<file path="src/rtl/gf2m_reduce_233.sv">
// Two-fold sequential reduction of a 2M-bit carry-less product modulo x^M + x^K + 1.
// Define GF233_REDUCE_FAST_EN to merge both folds into one cycle.
module gf2m_reduce_233 #(
   parameter int M = 233,
   parameter int K = 74
) (
   input  logic           clk,
   input  logic           rst,
   input  logic           in_valid,
   output logic           in_ready,
   input  logic [2*M-1:0] c_in,
   output logic           out_valid,
   input  logic           out_ready,
   output logic [M-1:0]   r
);

   // state | meaning
   // IDLE  | empty, accepting a product
   // F1    | first fold (both folds when the fast build is selected)
   // F2    | second fold, result fully reduced afterwards
   // DONE  | result presented on r, waiting for out_ready
   typedef enum logic [1:0] {IDLE, F1, F2, DONE} state_t;

   state_t         state;
   logic [2*M-1:0] acc;

   // x^M == x^K + 1, so the upper half folds back in at offsets 0 and K.
   function automatic logic [2*M-1:0] fold(input logic [2*M-1:0] a);
      logic [2*M-1:0] h;
      h = {{M{1'b0}}, a[2*M-1:M]};
      return {{M{1'b0}}, a[M-1:0]} ^ h ^ (h << K);
   endfunction

   assign in_ready = (state == IDLE) || ((state == DONE) && out_ready);
   assign r        = acc[M-1:0];

   // Both folds always run so that latency never depends on the data.
   always_ff @(posedge clk or posedge rst) begin
      if (rst) begin
         state     <= IDLE;
         acc       <= '0;
         out_valid <= 1'b0;
      end else begin
         case (state)
            IDLE: begin
               if (in_valid) begin
                  acc   <= c_in;
                  state <= F1;
               end
            end
            F1: begin
`ifdef GF233_REDUCE_FAST_EN
               acc       <= fold(fold(acc));
               state     <= DONE;
               out_valid <= 1'b1;
`else
               acc   <= fold(acc);
               state <= F2;
`endif
            end
            F2: begin
               acc       <= fold(acc);
               state     <= DONE;
               out_valid <= 1'b1;
            end
            DONE: begin
               if (out_ready) begin
                  out_valid <= 1'b0;
                  if (in_valid) begin
                     acc   <= c_in;
                     state <= F1;
                  end else begin
                     state <= IDLE;
                  end
               end
            end
            default: begin
               state     <= IDLE;
               out_valid <= 1'b0;
            end
         endcase
      end
   end

endmodule

</file>
<file path="config.mk">
export PLATFORM = asap7
export DESIGN_NAME = gf2m_reduce_233
export DESIGN_NICKNAME = d
export VERILOG_FILES = /design/src/rtl/gf2m_reduce_233.sv
export SDC_FILE = /design/constraint.sdc
export NUM_CORES = 1
export LEC_CHECK = 0
export ABC_CLOCK_PERIOD_IN_PS = 983
export BUFFER_PORTS_ARGS = -buffer_cell BUFx2_ASAP7_75t_R
export CORE_MARGIN = 1
export CORE_UTILIZATION = 50
export CORNER = BC
export DETAILED_ROUTE_END_ITERATION = 8
export PLACE_DENSITY_LB_ADDON = 0.15
export SLEW_MARGIN = 10
export SYNTH_ARGS = -nofsm -noshare
export SYNTH_HDL_FRONTEND = slang
export SYNTH_SLANG_ARGS = --single-unit
export TNS_END_PERCENT = 10
</file>
<file path="constraint.sdc">
# times in ps, capacitances in fF
create_clock -name clk -period 983 [get_ports clk]
set_clock_uncertainty 15 [all_clocks]
set_input_delay 98.3 -clock clk [delete_from_list [all_inputs] [get_ports clk]]
set_output_delay 98.3 -clock clk [all_outputs]
set_load 10 [all_outputs]
</file>
==> flow_summary.yaml, run 1 <==
outcome:
  status: "finished clean"
setup_path:
  arrival_ps: 498
  cp-end-kind: "flop"
  slowest_stage: "DFFASRHQNx1"
  crit_path_cell_trace: "NAND2x2 -> OAI22x1 -> BUFx6f -> BUFx6f -> AO32x1"
  crit_top_cell: "BUFx6f"
  path_class: "reg2reg"
  cp_num_buf_inv: 2
  max_stage_delay_ps: 70
  required_ps: 1035
  crit_path_max_fanout: 118
  cp_top_family: "compound AO/OA/AOI/OAI gates"
  worstSetupStartpointType: "flop"
sta:
  fmax_mhz: 2240
  period_share_pct: 45.4
  fin_tns_setup_ps: 0
  slew_violations: 0
  worst_pin_slew_ps: 319
  finalHoldViolations: 0
  setup_violations: 0
  fin_crit_ps: 446
  slew_headroom_pct: 0.288
  grt_setup_unrepaired: "no"
placed_design:
  dp_hpwl_um: 8090
  io_buffers: 704
  dp.cells: 3731
  gp_congestion: 0.599
global_routing:
  overflow: 0
  grt_max_degree: 161
  grt_pass1_wl_um: 16400
  grt_pass1_vias: 27100
  grt_usage_pct: 14.4
floorplan:
  start_util_pct: 50.7
  num_io_pins: 705
  core_area_sq_um: 781
  die_h_um: 30.1
  rows: 103
  dieWidth_um: 30.1
  dieArea_sq_um: 908
clock_network:
  cts_setup_buffers: 0
  clk_pin_slew_worst_paths_ps: 15
  clock-sinks: 469
  worstSkewPairLatency_ps: 76
  cts-root-buf: "BUFx8"
  cts_resized: 0
  cts_hold_buffers: 0
  cts.path.max_buffers: 3
  htreeDepth: 1
  cts_tree: "done"
  numCtsBuffers: 26
yosys:
  ys.flop_type: "DFFASRHQNx1"
  yosysSeqAreaShare_pct: 44.9
  synth_seq_cells: 469
  yosysWarnings: 1
  avgSynthCellArea_sq_um: 0.146
  synth_area_sq_um: 396
  syn_inst: 2717
  synthArstFlopShare_pct: 100
  synth_cell_types: 26
layout:
  fin_cells: 3785
  antennaDiodeCount: 0
  areaGrowthSynthToFinish_pct: 15.4
  fin_nets: 3977
  drive_above_1_share_pct: 36.8
run:
  cap_violations: 0
hold_path:
  hold_class: "in2async"
pwr:
  vdd_drop_max_mv: 5.52
  sw_frac_of_total_pct: 47.8
  seqPwrFrac_pct: 25.8
  cell_internal_pwr_mw: 3.12
  power_switching_mw: 2.86
  leakage_nw: 203
  power_density_mw_per_mm2: 13100
  clkPwrFrac_pct: 9.4
  pwr-share-comb_pct: 64.7
route:
  vias_per_cell: 8.06
  wirelength_um: 11400
  drtIter0Drc: 939
  wl_per_cell_um: 3.00
  drtPass1Iterations: 7
  antenna_left: 0
  drc: 0
  via_count: 30500
flip-flops by register name, summed over array words and instances (netlist names):
name	count
out_valid	1
acc	466
state	2
power groups by stage:
| stage | Clock, mW | Combinational, mW | Sequential, mW |
|---|---|---|---|
| global placement | 0 | 3.77 | 1.55 |
| finish | 0.562 | 3.87 | 1.55 |
| CTS | 0.563 | 3.82 | 1.54 |
| detailed placement | 0 | 3.81 | 1.56 |
| global route | 0.584 | 3.98 | 1.56 |
| floorplan | 0 | 3.57 | 1.50 |
routing by layer:
| layer | global-route usage (%) | vias up | routed length (um) | part of all wire, % |
|---|---|---|---|---|
| M7 | 0 | - | 0 | 0 |
| M5 | 3.92 | 4 | 564 | 5.0 |
| M6 | 0 | 0 | 8 | 0.070 |
| M2 | 34.0 | 16900 | 3700 | 33 |
| M1 | - | 10300 | - | - |
| M4 | 5.22 | 493 | 1780 | 16 |
| M3 | 28.1 | 2770 | 5300 | 47 |
placed cells by master (no fill, tap or decap):
master	synthesis	routed
BUFx16f	0	30
BUFx6f	17	14
XNOR2x2	1	1
OAI21x1	53	53
AOI22x1	51	51
OR2x2	1	1
OA21x2	236	236
INVx5	0	3
AND2x2	46	46
OR4x1	1	1
BUFx12	0	3
INVx1	472	471
BUFx3	22	6
BUFx8	0	8
INVx3	0	4
OAI22x1	160	160
NAND2x2	1	1
DFFASRHQNx1	469	469
AO32x1	159	159
OR3x1	51	51
AO21x1	3	3
INVx4	0	3
OA22x2	1	1
OA222x2	74	74
BUFx2	386	706
AOI21x1	159	159
AND3x1	159	159
INVx6	0	1
TIEHIx1	1	469
AO221x1	23	23
XOR2x2	160	160
CKINVDCx8	0	1
metrics by stage:
stage	hold WS [ps]	total power, mW	instance area (sq um)	worst slack (ps)	util (%)
4_1_cts	6.90	5.92	455	572	58.3
5_1_grt	7.06	6.13	457	557	58.5
3_5_place_dp	25.3	5.37	444	576	56.8
2_1_floorplan	24.1	5.06	416	421	-
3_3_place_gp	25.3	5.32	444	583	56.8
6_report	10.1	5.98	457	537	58.5
cell type report:
type                            instances  area, sq um
Tie cell                              469         20.5
Fill cell                            4082          324
Multi-Input combinational cell       1339          163
Clock inverter                         11         1.18
Sequential cell                       469          178
Clock buffer                           37         9.94
Inverter                              472         20.7
Tap cell                              258         7.52
Timing Repair Buffer                  730         55.8
final timing paths:
kind | from | endpoint | depth (start not counted) | slack [ps]
worst max-delay path | state[1]$_DFFE_PP0P_ | acc[356]$_DFFE_PP0P_ | 5 | 537
worst min-delay path | rst | acc[181]$_DFFE_PP0P_ | 2 | 10
worst max register to register | state[1]$_DFFE_PP0P_ | acc[356]$_DFFE_PP0P_ | 5 | 537
worst min register to register | acc[223]$_DFFE_PP0P_ | acc[223]$_DFFE_PP0P_ | 1 | 26
max in group asynchronous | rst | acc[196]$_DFFE_PP0P_ | 3 | 778
min in group clk | c_in[221] | acc[221]$_DFFE_PP0P_ | 3 | 12
logic make-up (layout without fill, tap and decap cells):
family / Yosys count / after routing / share of synthesized area, %
flops: 469 / 469 / 44.9
other cells: 1 / 469 / 0.0111
simple gates: 259 / 259 / 5.74
buf+inv: 908 / 1250 / 13.8
xor+xnor: 161 / 161 / 6.52
compound gates: 919 / 919 / 29.0
synthesized netlist by cell type (3+ instances only):
library cell	number	area share, %
AOI22x1	51	1.9
BUFx6f	17	0.63
DFFASRHQNx1	469	45
OAI22x1	160	5.9
BUFx3	22	0.49
BUFx2	386	7.1
OR3x1	51	1.1
AND2x2	46	1.0
BUFx4f	10	0.29
AO21x1	3	0.066
AO32x1	159	4.7
AND3x1	159	3.5
AO221x1	23	0.85
OA21x2	236	6.1
OAI21x1	53	1.6
INVx1	472	5.2
OA222x2	74	3.3
AOI21x1	159	4.7
XOR2x2	160	6.5
No activity file was read; power rests on OpenSTA's default activity.
==> run 2: changes to the inputs <==
Settings changed: ABC_AREA set to 1, ABC_CLOCK_PERIOD_IN_PS 983 to 421, CORE_UTILIZATION 50 to 55.
Clock period 983 ps to 421 ps, I/O delays scaled along.
==> run 2 against run 1 <==
  * Synthesized cell count grew 34%
  * Die area grew 9.0%
  * Sequential power grew to 2.7 times the previous value
  * Count of clock-buffer cells in the layout shrank 1
  * Sequential share of layout area shrank 12 points
  * Fmax grew 30%
  * The flow now finishes with violations (max-slew violations)
  * Register-to-register slack lost 460 ps
  * First-iteration DRC count shrank 13%
  * Global-route usage grew 0.86 points
  * Routed wire length grew 29%
  * Cell count grew 70%
  * Utilization grew 19 points
==> flow_summary.yaml, run 2 <==
outcome:
  status: "finished with violations"
  violations: "max-slew violations"
clock_network:
  cts-root-buf: "BUFx8"
  numCtsBuffers: 26
  clk_pin_slew_worst_paths_ps: 15
  cts_resized: 0
  cts_hold_buffers: 953
  worstSkewPairLatency_ps: 77
  clock-sinks: 469
  cts_setup_buffers: 0
  cts_tree: "done"
  cts.path.max_buffers: 3
  htreeDepth: 1
layout:
  layout_commonest_cell: "BUFx2"
  top_regs: "acc x466, state x2, out_valid x1"
  largest_register: "acc"
  drive_above_1_share_pct: 46.5
  fin_nets: 6624
  antennaDiodeCount: 0
  largest_reg_flops: 466
  areaGrowthSynthToFinish_pct: 39.5
  final_cell_mix: "BUFx2, OAI21x1, INVx1"
setup_path:
  crit_path_max_fanout: 91
  reg2regPathDepth: 5
  cp-end-kind: "flop"
  cp_top_family: "flip-flops"
  worstSetupStartpointType: "flop"
  crit_path_cell_trace: "XOR2x2 -> NOR2x2 -> BUFx6f -> AO22x1 -> BUFx2"
  arrival_ps: 396
  required_ps: 475
  path_class: "reg2reg"
  r2r-start: "state[1]$_DFFE_PP0P_"
  r2r_setup_slack_ps: 79
  max_stage_delay_ps: 56
  cp_num_buf_inv: 2
  r2r_end: "acc[451]$_DFFE_PP0P_"
  startpoint: "state[1]$_DFFE_PP0P_"
  slowest_stage: "DFFASRHQNx1"
global_routing:
  grt_pass1_wl_um: 19400
  grt_usage_pct: 15.3
  grt_max_degree: 121
  grt_pass1_vias: 35400
  overflow: 0
sta:
  slew_violations: 32
  fin_crit_ps: 342
  period_share_pct: 81.2
  setup_violations: 0
  grt_setup_unrepaired: "no"
  fin_tns_setup_ps: 0
  finalHoldViolations: 0
  worst_pin_slew_ps: 339
  fmax_mhz: 2920
  slew_headroom_pct: -6.01
placed_design:
  dp_hpwl_um: 8890
  gp_congestion: 0.582
  io_buffers: 704
pwr:
  leakage_nw: 343
  power_mw: 19.2
  power_density_mw_per_mm2: 28900
  vdd_drop_max_mv: 13.3
yosys:
  synth_top_area_cell: "DFFASRHQNx1"
  synth.top_cells.by_count: "INVx1, OAI21x1, NAND2x1"
  synth_cell_types: 19
  yosysSeqAreaShare_pct: 37.2
  syn_inst: 3629
  synthMostInstantiatedCell: "INVx1"
  ys.flop_type: "DFFASRHQNx1"
  synth.top_cells.by_area: "DFFASRHQNx1, OAI21x1, NAND2x1"
  synth_seq_cells: 469
  synthArstFlopShare_pct: 100
  yosysTopAreaCellShare_pct: 37.2
  synth_area_sq_um: 477
  yosysWarnings: 1
  avgSynthCellArea_sq_um: 0.132
hold_path:
  hold_class: "in2reg"
  holdPathEnd: "acc[339]$_DFFE_PP0P_"
  holdCritStartpoint: "c_in[339]"
  whs_path_depth: 5
route:
  dr_wl_m3_um: 7510
  wl_per_cell_um: 2.28
  antenna_left: 0
  m2_length_um: 4270
  via_count: 43200
  drtPass1Iterations: 4
  drtIter0Drc: 818
  vias_per_cell: 6.71
  drc: 0
  wirelength_um: 14700
  highest_layer: "M7"
  wl_m4_um: 2110
floorplan:
  num_io_pins: 705
  dieWidth_um: 31.5
  dieArea_sq_um: 990
  core_area_sq_um: 858
  die_h_um: 31.5
  start_util_pct: 55.6
  rows: 108
run:
  cap_violations: 0
## run 2: cell count changes in the layout (fill, tap and decap cells not counted), sizes merged, moves of 160 or more
cell,change
NAND2,+563
BUF,+1694
NOR2,+281
OAI22,-160
OA21,-235
INV,+182
OAI21,+601
## run 2: worst max-delay path by stage
stage,endpoint,cells past startpoint
after floorplan,acc[0]$_DFFE_PP0P_,1
after global placement,acc[236]$_DFFE_PP0P_,7
after detailed placement,acc[245]$_DFFE_PP0P_,7
after CTS,in_ready,4
after global routing,acc[451]$_DFFE_PP0P_,5
final,acc[451]$_DFFE_PP0P_,5
## run 2: cell families (layout without fill, tap and decap cells)
family	count (synthesis)	in the layout	share of synthesized area, %
DFF	469	469	37.2
adders and majority gates	1	1	0.0275
buffers and inverters	1051	3126	12.3
xor gates and xnor gates	394	394	13.2
other	1	469	0.00916
AOI/OAI and AO/OA	817	817	20.4
and+or+nand+nor	896	896	16.8
## run 2: final cells by class
type	count	area, sq um
clock inverter	10	1.08
sequential	469	178
fill	3476	192
multi-input combinational	2108	241
timing repair buffer	2425	179
clock buffer	36	9.83
tap	271	7.90
inverter	655	28.8
tie	469	20.5
## run 2: per-layer routing
metal  GRT usage, %  vias to the layer above
M6           0.0934                        2
M2             34.1                    22900
M1                -                    15500
M5             3.97                       22
M3             32.0                     4108
M7                0                        -
M4             4.73                      713
## run 2: power breakdown
group          switching [mW]  internal [mW]  total [mW]  leakage [nW]
Clock                   0.636          0.673        1.31          10.4
Combinational            7.82           5.94        13.8           280
Sequential               1.14           3.02        4.16          53.6
## run 2: worst min-delay path, stage by stage
cell and delay (ps):
BUFx2 10, BUFx2 12, BUFx2 13, AO22x1 15, BUFx2 13
## run 2: stage by stage
step | setup WS [ps] | util, % | hold WS (ps) | instances | instance area (sq um)
after floorplan | 68.4 | - | 28.9 | 4097 | 498
after global placement | 136 | 62.0 | 37.4 | 4716 | 532
after detailed placement | 133 | 62.0 | 37.9 | 4716 | 532
after CTS | 113 | 71.4 | -35.2 | 5715 | 612
after global routing | 83.9 | 77.6 | -1.23 | 6443 | 666
final | 79.1 | 77.6 | 3.36 | 6443 | 666
==> run 3: changes to the inputs <==
Settings changed: ABC_CLOCK_PERIOD_IN_PS 421 to 295, CORE_UTILIZATION 55 to 52.
Clock period 421 ps to 295 ps, I/O delays scaled along.
==> run 3 against run 2 <==
  * The run ends with negative hold slack, negative setup slack unresolved
  * Die area grew 5.4%
  * Cell count grew 7.5%
  * Fmax grew 10%
  * Setup slack lost 94 ps
  * Design area grew 5.6%
  * Sequential power grew 43%
  * Sequential share of layout area shrank 1.4 points
  * Global-route usage shrank 0.75 points
  * Largest cell class unchanged
  * Critical path type unchanged
  * Hold slack lost 20 ps
  * Flip-flop and latch count is the same
  * First-iteration DRC count shrank 1.5%
  * Non-clock buffer count grew 476
==> flow_summary.yaml, run 3 (synthesis gave the netlist of run 2 again) <==
outcome:
  status: "finished with violations"
  violations: "negative hold slack, negative setup slack"
floorplan:
  start_util_pct: 52.7
  core_area_sq_um: 906
  num_io_pins: 705
  dieArea_sq_mm: 0.00104
  die_h_um: 32.3
  dieWidth_um: 32.3
  rows: 111
layout:
  top_regs: "acc x466, state x2, out_valid x1"
  largest_reg_flops: 466
  drive_above_1_share_pct: 50.5
  fin_cells: 6928
  layout_commonest_cell: "BUFx2"
  fin_nets: 7100
  areaGrowthSynthToFinish_pct: 47.2
  antennaDiodeCount: 0
  largest_register: "acc"
  final_cell_mix: "BUFx2, OAI21x1, INVx1"
setup_path:
  worstSetupStartpointType: "flop"
  cp-end-kind: "flop"
  r2r-start: "state[1]$_DFFE_PP0P_"
  arrival_ps: 353
  r2r_end: "acc[193]$_DFFE_PP0P_"
  path_class: "reg2reg"
  r2r_setup_slack_ps: -14
  startpoint: "state[1]$_DFFE_PP0P_"
  crit_path_max_fanout: 40
  required_ps: 339
  reg2regPathDepth: 9
clock_network:
  numCtsBuffers: 26
  clk_pin_slew_worst_paths_ps: 15
  htreeDepth: 1
  cts_tree: "done"
  worstSkewPairLatency_ps: 80
  clock-sinks: 469
  cts-root-buf: "BUFx8"
  cts.path.max_buffers: 3
global_routing:
  grt_pass1_vias: 35200
  grt_usage_pct: 14.5
  grt_pass1_wl_um: 19300
  grt_max_degree: 183
  overflow: 0
placed_design:
  io_buffers: 704
  dp_hpwl_um: 9310
  pre_cts_slack_ps: 45.3
  dp.cells: 4755
  gp_congestion: 0.592
sta:
  setup_violations: 7
  worst_pin_slew_ps: 202
  hold_ws_ps: -16.5
  period_share_pct: 105
  slew_headroom_pct: 36.8
  fin_ws_ps: -14.4
  slew_violations: 0
  fmax_mhz: 3230
  fin_crit_ps: 309
  finalHoldViolations: 6
pwr:
  power_density_mw_per_mm2: 40800
  vdd_drop_max_mv: 16.6
  power_mw: 28.7
  leakage_nw: 368
route:
  vias_per_cell: 6.62
  drtPass1Iterations: 4
  drtIter0Drc: 806
  via_count: 45900
  wirelength_um: 16000
  wl_per_cell_um: 2.31
  drc: 0
  antenna_left: 0
hold_path:
  whs_path_depth: 4
  hold_class: "in2reg"
  holdPathEnd: "state[0]$_DFFE_PP0P_"
  holdCritStartpoint: "in_valid"
run:
  cap_violations: 0
[run 3: changes by cell type in the layout (fill, tap and decap cells not counted), sizes merged]
| cell | before | now |
|---|---|---|
| CKINVDC | 1 | 0 |
| INV | 664 | 662 |
| BUF | 2461 | 2942 |
[run 3: area by class of cell]
cell class	instances	area [sq um]
Multi-Input combinational cell	2108	241
Sequential cell	469	178
Tie cell	469	20.5
Clock inverter	7	0.569
Tap cell	278	8.11
Timing Repair Buffer	2901	215
Inverter	655	28.8
Fill cell	3600	204
Clock buffer	41	10.5
[run 3: per-layer routing]
| metal | track usage [%] | vias to the layer above | routed length, um |
|---|---|---|---|
| M3 | 29.9 | 4450 | 8190 |
| M5 | 3.63 | 18 | 907 |
| M4 | 4.39 | 759 | 2370 |
| M6 | 0 | 6 | 16 |
| M2 | 33.3 | 24200 | 4510 |
| M7 | 0.0853 | - | 17 |
| M1 | - | 16400 | - |
[run 3: worst max-delay path by stage]
stage,to,slack [ps],depth (start not counted)
after floorplan,acc[0]$_DFFE_PP0P_,30,1
after global placement,acc[105]$_DFFE_PP0P_,49,6
after detailed placement,acc[105]$_DFFE_PP0P_,45,6
after CTS,in_ready,12,5
after global routing,acc[193]$_DFFE_PP0P_,-14,9
final,acc[193]$_DFFE_PP0P_,-14,9
[run 3: per-stage QoR]
stage	utilization [%]	TNS [ps]	area [sq um]
after floorplan	-	0	498
after global placement	59.2	0	537
after detailed placement	59.2	0	537
after CTS	68.2	0	618
after global routing	77.5	-69.4	703
final	77.5	-65.8	703
[run 3: repair_timing]
item                                    CTS  global route
setup buffers                             2             2
endpoints found under the setup margin    1             5
hold buffers                            966          1155
pin swaps                                 1             5
hold endpoints to repair                592           430
[run 3: critical path: stages (launching register included)]
cell and delay (ps):
DFFASRHQNx1 45, BUFx3 19, OAI21x1 17, BUFx6f 26, BUFx6f 38, OAI21x1 22
BUFx2 19, OAI21x1 8, BUFx2 15, NAND2x1 7
[run 3: where the power goes]
part           leakage (nW)  internal [mW]  total, mW  switching [mW]
Combinational           304           9.21       20.8            11.6
Sequential             53.6           4.31       5.96            1.65
Clock                  10.7           1.01       1.90           0.896
